**src/rtl/demux_sched_pkg.sv**
```systemverilog
// demux_scheduler shared types and constants.
// Transaction bundle captured at handshake; one-hot strobe helper.
package demux_sched_pkg;

  localparam int NUM_DEST = 4;
  localparam int SEL_W    = 2;
  localparam int CNT_W    = 8;
  localparam int HC_W     = 4;

  typedef enum logic [1:0] {
    IDLE,
    SETUP,
    PULSE,
    HOLD
  } state_t;

  typedef struct packed {
    logic [SEL_W-1:0] sel;
    logic             data;
  } xfer_t;

  function automatic logic [NUM_DEST-1:0] onehot(
    input logic [SEL_W-1:0] s
  );
    onehot    = '0;
    onehot[s] = 1'b1;
  endfunction

endpackage

```
**src/rtl/demux_scheduler_rr_pick.sv**
```systemverilog
// Combinational round-robin picker.
// Searches ptr+1, ptr+2, ptr+3, ptr for the first requester.
module rr_pick
  import demux_sched_pkg::*;
(
  input  logic [NUM_DEST-1:0] req,
  input  logic [SEL_W-1:0]    ptr,
  output logic [SEL_W-1:0]    grant_idx,
  output logic                any
);

  logic [SEL_W-1:0] idx;

  // Walk from lowest to highest priority so the last hit wins.
  always_comb begin
    grant_idx = ptr;
    idx       = '0;
    any       = |req;
    for (int k = NUM_DEST; k >= 1; k--) begin
      idx = ptr + SEL_W'(k);
      if (req[idx]) grant_idx = idx;
    end
  end

endmodule

```
**src/rtl/demux_scheduler.sv**
```systemverilog
// Setup/strobe/hold sequencer for the 1-to-4 demux and latch bank.
// Define DEMUX_SCHED_STATS_EN to add per-destination delivery counters.
module demux_scheduler
  import demux_sched_pkg::*;
#(
  parameter int HOLD_CYCLES = 1
) (
  input  logic                clk,
  input  logic                reset,
  input  logic                in_valid,
  input  logic                in_data,
  output logic                in_ready,
  input  logic                mode,
  input  logic [SEL_W-1:0]    fixed_sel,
  input  logic [NUM_DEST-1:0] dest_ready,
  output logic [SEL_W-1:0]    Sel,
  output logic                demux_in,
  output logic [NUM_DEST-1:0] strobe,
  output logic                busy
`ifdef DEMUX_SCHED_STATS_EN
  ,output logic [NUM_DEST*CNT_W-1:0] deliv_cnt
`endif
);

  state_t              state_q, state_d;
  xfer_t               xfer_q, xfer_d;
  logic [HC_W-1:0]     cnt_q, cnt_d;
  logic [SEL_W-1:0]    ptr_q, ptr_d;
  logic [NUM_DEST-1:0] strobe_q, strobe_d;
  logic                busy_q;
  logic                done;

  logic [SEL_W-1:0]    rr_idx;
  logic                rr_any;
  logic [SEL_W-1:0]    pick_idx;
  logic                eligible;

  rr_pick u_pick (
    .req       (dest_ready),
    .ptr       (ptr_q),
    .grant_idx (rr_idx),
    .any       (rr_any)
  );

  assign eligible = mode ? dest_ready[fixed_sel] : rr_any;
  assign pick_idx = mode ? fixed_sel : rr_idx;
  assign in_ready = !reset && (state_q == IDLE) && eligible;

  assign Sel      = xfer_q.sel;
  assign demux_in = xfer_q.data;
  assign strobe   = strobe_q;
  assign busy     = busy_q;

  always_ff @(posedge clk or posedge reset) begin
    if (reset) begin
      state_q  <= IDLE;
      xfer_q   <= '0;
      cnt_q    <= '0;
      ptr_q    <= SEL_W'(NUM_DEST - 1);
      strobe_q <= '0;
      busy_q   <= 1'b0;
    end else begin
      state_q  <= state_d;
      xfer_q   <= xfer_d;
      cnt_q    <= cnt_d;
      ptr_q    <= ptr_d;
      strobe_q <= strobe_d;
      busy_q   <= (state_d != IDLE);
    end
  end

  always_comb begin
    state_d = state_q;
    xfer_d  = xfer_q;
    cnt_d   = cnt_q;
    ptr_d   = ptr_q;
    done    = 1'b0;
    unique case (state_q)
      IDLE: begin
        if (in_valid && in_ready) begin
          xfer_d.sel  = pick_idx;
          xfer_d.data = in_data;
          state_d     = SETUP;
        end
      end
      SETUP: begin
        cnt_d   = HC_W'(HOLD_CYCLES);
        state_d = PULSE;
      end
      PULSE: begin
        if (cnt_q <= HC_W'(1)) state_d = HOLD;
        else cnt_d = cnt_q - HC_W'(1);
      end
      HOLD: begin
        ptr_d   = xfer_q.sel;
        done    = 1'b1;
        state_d = IDLE;
      end
      default: state_d = IDLE;
    endcase
    strobe_d = (state_d == PULSE) ? onehot(xfer_q.sel) : '0;
  end

`ifdef DEMUX_SCHED_STATS_EN
  logic [CNT_W-1:0] dcnt_q [NUM_DEST];

  always_ff @(posedge clk or posedge reset) begin
    if (reset) begin
      for (int i = 0; i < NUM_DEST; i++) dcnt_q[i] <= '0;
    end else if (done) begin
      dcnt_q[xfer_q.sel] <= dcnt_q[xfer_q.sel] + CNT_W'(1);
    end
  end

  for (genvar g = 0; g < NUM_DEST; g++) begin : g_cnt
    assign deliv_cnt[g*CNT_W +: CNT_W] = dcnt_q[g];
  end
`endif

endmodule

```
**config.mk**
```make
export PLATFORM = asap7
export DESIGN_NAME = demux_scheduler
export DESIGN_NICKNAME = d
export VERILOG_FILES = /design/src/rtl/demux_sched_pkg.sv /design/src/rtl/demux_scheduler_rr_pick.sv /design/src/rtl/demux_scheduler.sv
export SDC_FILE = /design/constraint.sdc
export NUM_CORES = 1
export LEC_CHECK = 0
export BUFFER_PORTS_ARGS = -buffer_cell BUFx2_ASAP7_75t_R
export CORE_UTILIZATION = 54
export CORNER = TC
export CTS_CLUSTER_DIAMETER = 50
export CTS_CLUSTER_SIZE = 8
export DETAILED_ROUTE_END_ITERATION = 8
export HOLD_SLACK_MARGIN = 6.0
export PLACE_DENSITY = 0.83
export SETUP_SLACK_MARGIN = 50.0
export SYNTH_ARGS = -nofsm -noshare
export SYNTH_HDL_FRONTEND = slang
export SYNTH_SLANG_ARGS = --single-unit
```
**constraint.sdc**
```tcl
# times in ps, capacitances in fF
create_clock -name clk -period 350 [get_ports clk]
set_input_delay 87.5 -clock clk [delete_from_list [all_inputs] [get_ports clk]]
set_output_delay 87.5 -clock clk [all_outputs]
set_load 0.5 [all_outputs]
```
**asap7_excerpts/config.mk**
```make
# From asap7/config.mk (excerpt)
# The design's config.mk overrides what is set with ?=.
export DONT_USE_CELLS          = *x1p*_ASAP7* *xp*_ASAP7*
export DONT_USE_CELLS          += SDF* ICG*
export MIN_ROUTING_LAYER       ?= M2
export MIN_CLK_ROUTING_LAYER   ?= M4
export MAX_ROUTING_LAYER       ?= M7
```
**asap7_excerpts/tech.lef**
```lef
# From asap7/lef/asap7_tech_1x_201209.lef (excerpt)
LAYER M2
  TYPE ROUTING ;
  DIRECTION HORIZONTAL ;
  WIDTH 0.018 ;
  PITCH 0.045 0.036 ;
END M2
LAYER M3
  TYPE ROUTING ;
  DIRECTION VERTICAL ;
  PITCH 0.036 ;
  WIDTH 0.018 ;
END M3
LAYER M4
  TYPE ROUTING ;
  DIRECTION HORIZONTAL ;
  PITCH 0.048 ;
  WIDTH 0.024 ;
END M4
LAYER M5
  TYPE ROUTING ;
  DIRECTION VERTICAL ;
  PITCH 0.048 ;
  WIDTH 0.024 ;
END M5
LAYER M6
  TYPE ROUTING ;
  DIRECTION HORIZONTAL ;
  PITCH 0.064 ;
  WIDTH 0.032 ;
END M6
LAYER M7
  TYPE ROUTING ;
  DIRECTION VERTICAL ;
  PITCH 0.064 ;
  WIDTH 0.032 ;
  TYPE ROUTING ;
  DIRECTION VERTICAL ;
END M7
# From asap7/lef/asap7sc7p5t_28_R_1x_220121a.lef (excerpt)
SITE asap7sc7p5t
  CLASS CORE ;
  SIZE 0.054 BY 0.270 ;
END asap7sc7p5t
```
**asap7_excerpts/setRC.tcl**
```tcl
# From asap7/setRC.tcl (excerpt)
# kohm/um and fF/um, for estimates until the routed wires are extracted.
set_layer_rc -layer M2 -resistance 4.62311E-02 -capacitance 1.84542E-01
set_layer_rc -layer M3 -resistance 3.63251E-02 -capacitance 1.53955E-01
set_layer_rc -layer M4 -resistance 2.03083E-02 -capacitance 1.89434E-01
set_layer_rc -layer M5 -resistance 1.93005E-02 -capacitance 1.71593E-01
set_layer_rc -layer M6 -resistance 1.18619E-02 -capacitance 1.76146E-01
set_layer_rc -layer M7 -resistance 1.25311E-02 -capacitance 1.47030E-01
set_wire_rc -signal -resistance 3.23151E-02 -capacitance 1.73323E-01
set_wire_rc -clock -resistance 5.13971E-02 -capacitance 1.44549E-01
```
**asap7_excerpts/cells.lib**
```liberty
/* An excerpt, not the whole library; the values are those that the flow read. Cells: for some kinds
   of gate, the type with the most total area after synthesis (run 1). It also covers part of the
   worst setup path after synthesis (run 1). Some of that path's arcs have their delay table, with
   only the index points near the path's slews and loads. Of an arc's conditions, only those that
   set its delay on the path are kept. The other tables are samples, cut to their first index
   points. Units and nominal conditions, the same in each file, are given once. Other cells,
   attributes and tables are omitted. */
/* asap7/lib/NLDM/asap7sc7p5t_AO_RVT_TT_nldm_211120.lib.gz */
library (asap7sc7p5t_AO_RVT_TT_nldm_211120) {
  delay_model : table_lookup;
  capacitive_load_unit (1,ff);
  leakage_power_unit : "1pW";
  time_unit : "1ps";
  voltage_unit : "1V";
  nom_temperature : 25;
  nom_voltage : 0.7;
  operating_conditions (PVT_0P7V_25C) {
    process : 1;
    temperature : 25;
    voltage : 0.7;
  }
  cell (AO21x1_ASAP7_75t_R) {
    area : 0.08748;
    leakage_power () {
      value : 121.333;
    }
    pin (Y) {
      direction : output;
      function : "(A1 * A2) + (B)";
    }
    pin (A1) {
      direction : input;
      capacitance : 0.556025;
      rise_capacitance : 0.556025;
      fall_capacitance : 0.547479;
    }
    pin (A2) {
      direction : input;
      capacitance : 0.57002;
      rise_capacitance : 0.57002;
      fall_capacitance : 0.56961;
    }
    pin (B) {
      direction : input;
      capacitance : 0.570737;
      rise_capacitance : 0.56451;
      fall_capacitance : 0.570737;
    }
  }
}
/* asap7/lib/NLDM/asap7sc7p5t_INVBUF_RVT_TT_nldm_220122.lib.gz */
library (asap7sc7p5t_INVBUF_RVT_TT_nldm_211120) {
  lu_table_template (delay_template_7x7_x1) {
    variable_1 : input_net_transition;
    variable_2 : total_output_net_capacitance;
  }
  cell (BUFx6f_ASAP7_75t_R) {
    area : 0.1458;
    pin (Y) {
      direction : output;
      function : "A";
      timing () {
        related_pin : "A";
        timing_sense : positive_unate;
        timing_type : combinational;
        cell_fall (delay_template_7x7_x1) {
          index_1 ("10, 20");
          index_2 ("2.88, 5.76");
          values ( \
            "17.6858, 19.9362", \
            "21.2604, 23.4789" \
          );
        }
      }
    }
    pin (A) {
      direction : input;
      capacitance : 1.20287;
      rise_capacitance : 1.20169;
      fall_capacitance : 1.20287;
    }
  }
  cell (INVx1_ASAP7_75t_R) {
    area : 0.04374;
    leakage_power () {
      value : 51.1588;
    }
    pin (Y) {
      direction : output;
      function : "!A";
      timing () {
        related_pin : "A";
        timing_sense : negative_unate;
        timing_type : combinational;
        cell_fall (delay_template_7x7_x1) {
          index_1 ("5, 10, 20");
          index_2 ("11.52, 23.04");
          values ( \
            "41.1426, 78.379", \
            "42.761, 80.0613", \
            "46.399, 83.5346" \
          );
        }
      }
    }
    pin (A) {
      direction : input;
      capacitance : 0.619928;
      rise_capacitance : 0.619928;
      fall_capacitance : 0.619647;
    }
  }
}
/* asap7/lib/NLDM/asap7sc7p5t_OA_RVT_TT_nldm_211120.lib.gz */
library (asap7sc7p5t_OA_RVT_TT_nldm_211120) {
  lu_table_template (delay_template_7x7_x1) {
    variable_1 : input_net_transition;
    variable_2 : total_output_net_capacitance;
  }
  cell (OA211x2_ASAP7_75t_R) {
    area : 0.11664;
    pin (Y) {
      direction : output;
      function : "(A1 * B * C) + (A2 * B * C)";
      timing () {
        related_pin : "C";
        timing_sense : positive_unate;
        timing_type : combinational;
        when : "(A1 * A2 * B)";
        cell_fall (delay_template_7x7_x1) {
          index_1 ("80, 160");
          index_2 ("1.44, 2.88, 5.76");
          values ( \
            "64.0913, 68.2256, 74.6866", \
            "86.499, 91.0953, 98.195" \
          );
        }
      }
    }
    pin (A1) {
      direction : input;
      capacitance : 0.488092;
      rise_capacitance : 0.483123;
      fall_capacitance : 0.488092;
    }
    pin (A2) {
      direction : input;
      capacitance : 0.516908;
      rise_capacitance : 0.516651;
      fall_capacitance : 0.516908;
    }
    pin (B) {
      direction : input;
      capacitance : 0.393812;
      rise_capacitance : 0.393812;
      fall_capacitance : 0.387549;
    }
    pin (C) {
      direction : input;
      capacitance : 0.404454;
      rise_capacitance : 0.404454;
      fall_capacitance : 0.395856;
    }
  }
}
/* asap7/lib/NLDM/asap7sc7p5t_SEQ_RVT_TT_nldm_220123.lib */
library (asap7sc7p5t_SEQ_RVT_TT_nldm_220123) {
  power_lut_template (passive_power_template_7x1) {
    variable_1 : input_transition_time;
  }
  cell (DFFASRHQNx1_ASAP7_75t_R) {
    area : 0.37908;
    leakage_power () {
      value : 288.555;
    }
    pin (QN) {
      direction : output;
      function : "IQN";
    }
    pin (CLK) {
      direction : input;
      capacitance : 0.462899;
      rise_capacitance : 0.462899;
      fall_capacitance : 0.461096;
      internal_power () {
        when : "(!D * !RESETN * !SETN * !QN)";
        rise_power (passive_power_template_7x1) {
          index_1 ("5, 10, 20");
          values ( \
            "0.267014, 0.264108, 0.259228" \
          );
        }
      }
    }
    pin (D) {
      direction : input;
      capacitance : 0.561679;
      rise_capacitance : 0.561679;
      fall_capacitance : 0.558755;
    }
    pin (RESETN) {
      direction : input;
      capacitance : 0.73979;
      rise_capacitance : 0.73979;
      fall_capacitance : 0.737324;
    }
    pin (SETN) {
      direction : input;
      capacitance : 1.07945;
      rise_capacitance : 1.07724;
      fall_capacitance : 1.07945;
    }
    ff (IQN,IQNN) {
      clear : "!SETN";
      clocked_on : "CLK";
      next_state : "!D";
      preset : "!RESETN";
    }
  }
}
/* asap7/lib/NLDM/asap7sc7p5t_SIMPLE_RVT_TT_nldm_211120.lib.gz */
library (asap7sc7p5t_SIMPLE_RVT_TT_nldm_211120) {
  lu_table_template (delay_template_7x7_x1) {
    variable_1 : input_net_transition;
    variable_2 : total_output_net_capacitance;
  }
  cell (AND3x1_ASAP7_75t_R) {
    area : 0.08748;
    leakage_power () {
      value : 100.76;
    }
    pin (Y) {
      direction : output;
      function : "(A * B * C)";
    }
    pin (A) {
      direction : input;
      capacitance : 0.589755;
      rise_capacitance : 0.589102;
      fall_capacitance : 0.589755;
    }
    pin (B) {
      direction : input;
      capacitance : 0.553015;
      rise_capacitance : 0.553015;
      fall_capacitance : 0.541101;
    }
    pin (C) {
      direction : input;
      capacitance : 0.55229;
      rise_capacitance : 0.55229;
      fall_capacitance : 0.539277;
    }
  }
  cell (AND4x1_ASAP7_75t_R) {
    area : 0.10206;
    pin (Y) {
      direction : output;
      function : "(A * B * C * D)";
      timing () {
        related_pin : "C";
        timing_sense : positive_unate;
        timing_type : combinational;
        cell_fall (delay_template_7x7_x1) {
          index_1 ("10, 20");
          index_2 ("0.72, 1.44");
          values ( \
            "17.2999, 20.0304", \
            "20.7976, 23.5052" \
          );
        }
      }
    }
    pin (A) {
      direction : input;
      capacitance : 0.59462;
      rise_capacitance : 0.593463;
      fall_capacitance : 0.59462;
    }
    pin (B) {
      direction : input;
      capacitance : 0.552521;
      rise_capacitance : 0.552521;
      fall_capacitance : 0.541169;
    }
    pin (C) {
      direction : input;
      capacitance : 0.549304;
      rise_capacitance : 0.549304;
      fall_capacitance : 0.53609;
    }
    pin (D) {
      direction : input;
      capacitance : 0.567779;
      rise_capacitance : 0.567779;
      fall_capacitance : 0.554802;
    }
  }
}
```
# == Use of the excerpt's cells after synthesis (run 1) ==
# synth_cell_usage
cell_type,count,area_um2
DFFASRHQNx1,16,6.065
INVx1,23,1.006
AO21x1,10,0.875
AND3x1,8,0.700
AND4x1,3,0.306
BUFx6f,2,0.292
OA211x2,2,0.233
other types (18),39,4.068
all cells,103,13.545

# == Slew, load and delay along the worst setup path after synthesis (run 1) ==
# Ideal clock, no wire load.
# synth_launch
path_type,input to output
input_arrival_ps,87.5
# synth_path_arcs
cell_type,pins,edge_in_out,input_transition_ps,load_fF,cell_delay_ps,t_out_ps
INVx1,A to Y,rise to fall,0.0,12.88,43.9,131.4
OA211x2,C to Y,fall to fall,87.4,1.20,65.5,196.9
BUFx6f,A to Y,fall to fall,16.4,5.24,21.8,218.7
AND4x1,C to Y,fall to fall,10.7,0.50,16.7,235.4
# synth_path_end
t_arrival_ps,235.4
required_ps,262.5
path_slack_ps,27.1

==> results.toml, run 1 <==
[outcome]
status = "finished, final reports clean"

[drt]
wl_um = 252
first_pass_iters = 4
ant_nets = 0
drc = 0
drt_iter0_drc = 8
vias_per_cell = 5.65
vias = 1012
routedWlPerCell_um = 1.41

[floorplan]
core_um2 = 24.1
die_area_um2 = 49.1
rows = 18
ioPinCount = 20
die_h_um = 7.01
die-width_um = 7.01
start_util_pct = 56.1

[worst_setup_path]
critPathMaxStageDelay_ps = 37
crit_family = "simple AND/OR/NAND/NOR gates"
arrival_ps = 210
crit_path_max_fanout = 4
path_class = "input port to output port"
cp_slowest_cell = "OA211x2"
end_kind = "output port"
worst_r2r_path_depth = 4
required_ps = 263
startpoint_type = "input port"
crit_buf_inv = 2
worstSetupPathDepth = 5
crit_chain = "BUFx12f > OR4x1 > OA211x2 > AND4x1 > BUFx3"

[sta]
hold_slack_ps = 63.2
fin_tns_setup_ps = 0
fin_crit_sh_pct = 85.1
slew_headroom_pct = 77.1
fin_worst_skew_ps = 3.13
layout_setup_ws_ps = 52.1
layout_min_cycle_time_ps = 298
setup_viol = 0
finalHoldViolCount = 0
finalMaxSlewViolations = 0
tightest_slew_ps = 73.4
rsz0062_at_grt = "yes"
max_freq_mhz = 3360

[clock_tree]
cts_buffer_depth = 2
clkLatencyLatePin_ps = 44
cts.clk_slew.worst_paths_ps = 28
cts_tree = "done"
cts_sinks = 16
numCtsBuffers = 3
cts_htree_levels = 1
cts_root_buf = "BUFx2"

[yosys]
synthFlopType = "DFFASRHQNx1"
synth-seq-area-share_pct = 44.8
netlist.area_leader.share_pct = 44.8
synth_cells = 103
synth-async-reset-ratio_pct = 100
yosysWarnings = 1
syn-cell-area_um2 = 13.5
synth.distinct_cells = 25
synth_seq_cells = 16
synthTopCellsByArea = "DFFASRHQNx1 45%, INVx1 7.4%, AO21x1 6.5%, AND3x1 5.2%, NAND2x1 5.2%"
synth_largest_area_cell = "DFFASRHQNx1"
syn_area_per_cell_um2 = 0.132

[layout]
multi_input_area_um2 = 6.08
drive_above_1_share_pct = 32.9
num-nets-final = 155
area_delta_synth_final_pct = 31.8
antenna_cells = 0
seq_area_um2 = 6.07
stdcell_area_um2 = 17.8
final.fill_count = 130

[pwr]
comb_power_share_pct = 42.7
leakage_nw = 12.7
clkPwrFrac_pct = 16.3
power_density_mw_per_mm2 = 12200
swShare_pct = 36.7
power.internal_mw = 0.138
power_mw = 0.217
seqPwrFrac_pct = 41.0
vdd_drop_max_mv = 4.48
p_sw_mw = 0.0797

[global_route]
grt_pass1_wl_um = 429
grt.total_usage_pct = 6.75
grt_pass1_vias = 956
overflow = 0
grt_max_degree = 17

[placed_design]
gp_congestion = 0.485
place_worst_setup_slack_ps = 40.2
hpwl_um = 193
portBuffers = 19
place_area_um2 = 16.4

[hold_path]
hp-class = "input port to async pin"

[job]
drv_cap = 0
==> worst paths after layout <==
path	start	end	slack [ps]
worst max-delay path	dest_ready[1]	in_ready	52
worst min-delay path	reset	cnt_q[3]	63
worst max register to register	state_q[1]	strobe[1]	118
worst min register to register	cnt_q[3]	cnt_q[3]	68
max in group asynchronous	reset	ptr_q[1]	246
min in group clk	in_data	demux_in	64
==> sequential cells by signal (all words and copies together), names as in the netlist <==
signal,cells
state_q,2
strobe,4
busy,1
ptr_q,2
Sel,2
demux_in,1
cnt_q,4
==> Yosys cell counts, drive strengths merged, types with 3 or more instances <==
library cell and instances:
AND3 8, AND2 6, AO32 3, NAND2 8
AO21 11, DFFASRHQN 16, OA21 5, INV 23
AND4 4, BUF 3
==> stage by stage <==
step / utilization, % / cells
global placement: 68.0 / 172
CTS: 72.0 / 176
global route: 73.9 / 179
detailed placement: 68.0 / 172
finish: 73.9 / 179
floorplan: - / 118
==> kinds of logic (layout without fill, tap and decap cells) <==
| family | count (synthesis) | in the layout | synth area share [%] |
|---|---|---|---|
| other | 1 | 16 | 0.323 |
| flip-flops | 16 | 16 | 44.8 |
| buffers and inverters | 26 | 51 | 10.4 |
| AO/OA/AOI/OAI | 26 | 26 | 21.1 |
| AND/OR/NAND/NOR | 34 | 34 | 23.4 |
==> area by class of cell <==
type | count | share of cell area [%]
multi-input combinational | 60 | 34.1
sequential | 16 | 34.0
timing repair buffer | 24 | 14.1
tap | 36 | 5.88
inverter | 23 | 5.80
tie | 16 | 3.92
clock buffer | 4 | 2.21
==> what timing repair did <==
action | in CTS | in global routing
pin swaps | 3 | 3
setup buffers | 0 | 3
setup endpoints to repair | 1 | 1
hold buffers | 0 | 0
resized for setup | 17 | 3
==> placed cells by master, fill, tap and decap left out, drive strengths merged <==
master      n
AO22        2
OR5         1
AO21       11
DFFASRHQN  16
OR4         2
BUF        28
OR2         1
INV        23
AND3        8
OR3         2
OA21        5
TIEHI      16
AND4        4
AND2        6
OA211       2
NAND2       8
NOR2        2
AO32        3
AOI21       1
AOI211      1
AO211       1
==> power by group through the flow <==
stage,clock (mW),sequential [mW],combinational (mW)
final,0.0353,0.0891,0.0928
after global routing,0.0373,0.0903,0.0977
after CTS,0.0356,0.0887,0.0906
after detailed placement,0,0.0902,0.0880
after global placement,0,0.0897,0.0865
after floorplan,0,0.0814,0.0809
==> worst min-delay path, delay by kind of cell <==
family / cells / cell delay, ps
buffers and inverters: 3 / 54
==> per-layer routing <==
layer  routed length [um]  GRT usage, %  part of all wire, %
M2                     87          12.9                   35
M3                    132          14.9                   52
M4                     22          2.27                  8.7
M5                      9          2.84                  3.6
M6                      0             0                    0
M7                      0             0                    0
Power figures use the tool's default switching activity.
==> run 2, diff against run 1 <==
- CORE_UTILIZATION: 54 -> 49
- PLACE_DENSITY: 0.83 -> 0.8
- clock period: 350 -> 246 ps (I/O delays scaled with it)
==> run 2 against run 1 <==
The flow now finishes with violations (setup timing); wire length rose by 10%; global-route usage rose by 0.12 points; combinational power rose by 140%; first-iteration DRC count rose to 5.4 times the previous value; highest routed layer unchanged.
==> results.toml, run 2 (same netlist as run 1, synthesis figures left out) <==
[global_route]
m4_usage_pct = 2.36
grt.total_usage_pct = 6.86
grt_pass1_vias = 1045
grt_use_m3_pct = 14.8
grt_use_m2_pct = 13.3
busiest_layer = "M3"
grt_pass1_wl_um = 451
overflow = 0
grt_max_degree = 17

[sta]
layout_min_cycle_time_ps = 246
max_freq_mhz = 4060
fin_tns_setup_ps = -0.298
fin_worst_skew_ps = 2.94
slew_headroom_pct = 83.1
layout_setup_ws_ps = -0.298
tightest_slew_ps = 54.1
fin_crit_sh_pct = 100
setup_viol = 1
finalMaxSlewViolations = 0
finalHoldViolCount = 0
rsz0062_at_grt = "yes"

[clock_tree]
clkLatencyLatePin_ps = 43
numCtsBuffers = 3
cts_htree_levels = 1
ctsHoldBuffers = 0
cts_buffer_depth = 2
cts_root_buf = "BUFx2"
cts.clk_slew.worst_paths_ps = 27
cts_sinks = 16
cts_tree = "done"

[pwr]
power_density_mw_per_mm2 = 18800
vdd_drop_max_mv = 9.28
leakage_nw = 15.2
power_mw = 0.369

[placed_design]
place_area_um2 = 17.3
gp_congestion = 0.503
portBuffers = 19
hpwl_um = 189

[floorplan]
die_h_um = 7.26
ioPinCount = 20
core_um2 = 26.6
start_util_pct = 50.9
die-width_um = 7.26
die_area_um2 = 52.7
rows = 19

[drt]
first_pass_iters = 2
wl_m2_um = 86
drt_iter0_drc = 43
ant_nets = 0
vias_per_cell = 5.65
wl_m3_um = 148
wl_m4_um = 33
routedWlPerCell_um = 1.40
drc = 0
vias = 1125
wl_um = 278

[worst_setup_path]
crit_buf_inv = 2
crit_chain = "BUFx12f > OR4x1 > OA211x2 > AND4x1 > BUFx3"
crit_family = "simple AND/OR/NAND/NOR gates"
path_class = "input port to output port"
end_kind = "output port"
startpoint_type = "input port"
critPathMaxStageDelay_ps = 38
arrival_ps = 185
cp-startpoint = "dest_ready[0]"
cp_slowest_cell = "OA211x2"
crit_path_max_fanout = 3
r2r_slack_ps = 33
required_ps = 185
r2r-start = "ptr_q[1]"

[outcome]
violations = "setup timing"
status = "finished with violations"

[layout]
fin_util_pct = 74.1
stdcell_area_um2 = 19.7
final.fill_count = 143
drive_above_1_share_pct = 44.7
area_delta_synth_final_pct = 45.4
layout_common_cells = "31 x BUFx3, 16 x DFFASRHQNx1, 16 x TIEHIx1, 16 x INVx1, 9 x AO21x1"
antenna_cells = 0
num-nets-final = 174
layout_commonest_cell = "BUFx3"

[job]
drv_cap = 0

[hold_path]
hp-class = "input port to flip-flop"
min_from = "in_data"
==> run 2: worst paths after layout <==
| kind | end | depth (start not counted) |
|---|---|---|
| min in group asynchronous | busy | 3 |
| max reg2reg | Sel[1] | 4 |
| min reg2reg | strobe[1] | 2 |
| max in group asynchronous | ptr_q[1] | 3 |
| max | in_ready | 5 |
| min | demux_in | 2 |
==> run 2: worst reg2reg max path, stage delays in order, from the launching register on <==
cell and delay, ps:
DFFASRHQNx1 81, OA211x2 51, OR5x1 38, AND4x1 17
AO21x2 24
==> run 2: what timing repair did <==
action | CTS | global route
pin swaps | 6 | 3
endpoints found under the setup margin | 14 | 20
setup buffers | 11 | 3
cloned | 0 | 0
resized for setup | 28 | 8
hold endpoints to repair | 0 | 0
==> run 2: layout make-up <==
| class | instances | area [um^2] | area share [%] |
|---|---|---|---|
| multi-input cells | 60 | 6.27 | 31.8 |
| flip-flops and latches | 16 | 6.07 | 30.8 |
| repair buffers | 43 | 4.21 | 21.4 |
| inverters | 23 | 1.12 | 5.70 |
| well taps | 38 | 1.11 | 5.63 |
| tie cells | 16 | 0.700 | 3.55 |
| clock buffers | 3 | 0.219 | 1.11 |
==> run 2: metrics by stage <==
| stage | hold WS, ps | setup WS (ps) | cells |
|---|---|---|---|
| 3_5_place_dp | 71.5 | -8.87 | 182 |
| 6_report | 37.6 | -0.298 | 199 |
| 3_3_place_gp | 69.7 | -7.71 | 182 |
| 2_1_floorplan | 52.1 | 14.6 | 118 |
| 5_1_grt | 35.1 | -4.09 | 199 |
| 4_1_cts | 38.3 | -0.335 | 196 |
==> run 2: where the power goes <==
group / internal, mW / switching [mW] / leakage [nW]
combinational: 0.128 / 0.0923 / 12.4
clock: 0.0127 / 0.0230 / 0.205
sequential: 0.0977 / 0.0159 / 2.62
total: 0.238 / 0.131 / 15.2
==> run 2: layer usage <==
| metal | vias to the layer above | part of all wire [%] |
|---|---|---|
| M1 | 445 | - |
| M7 | - | 0 |
| M3 | 68 | 53 |
| M6 | 0 | 0 |
| M5 | 0 | 3.6 |
| M2 | 600 | 31 |
| M4 | 12 | 12 |
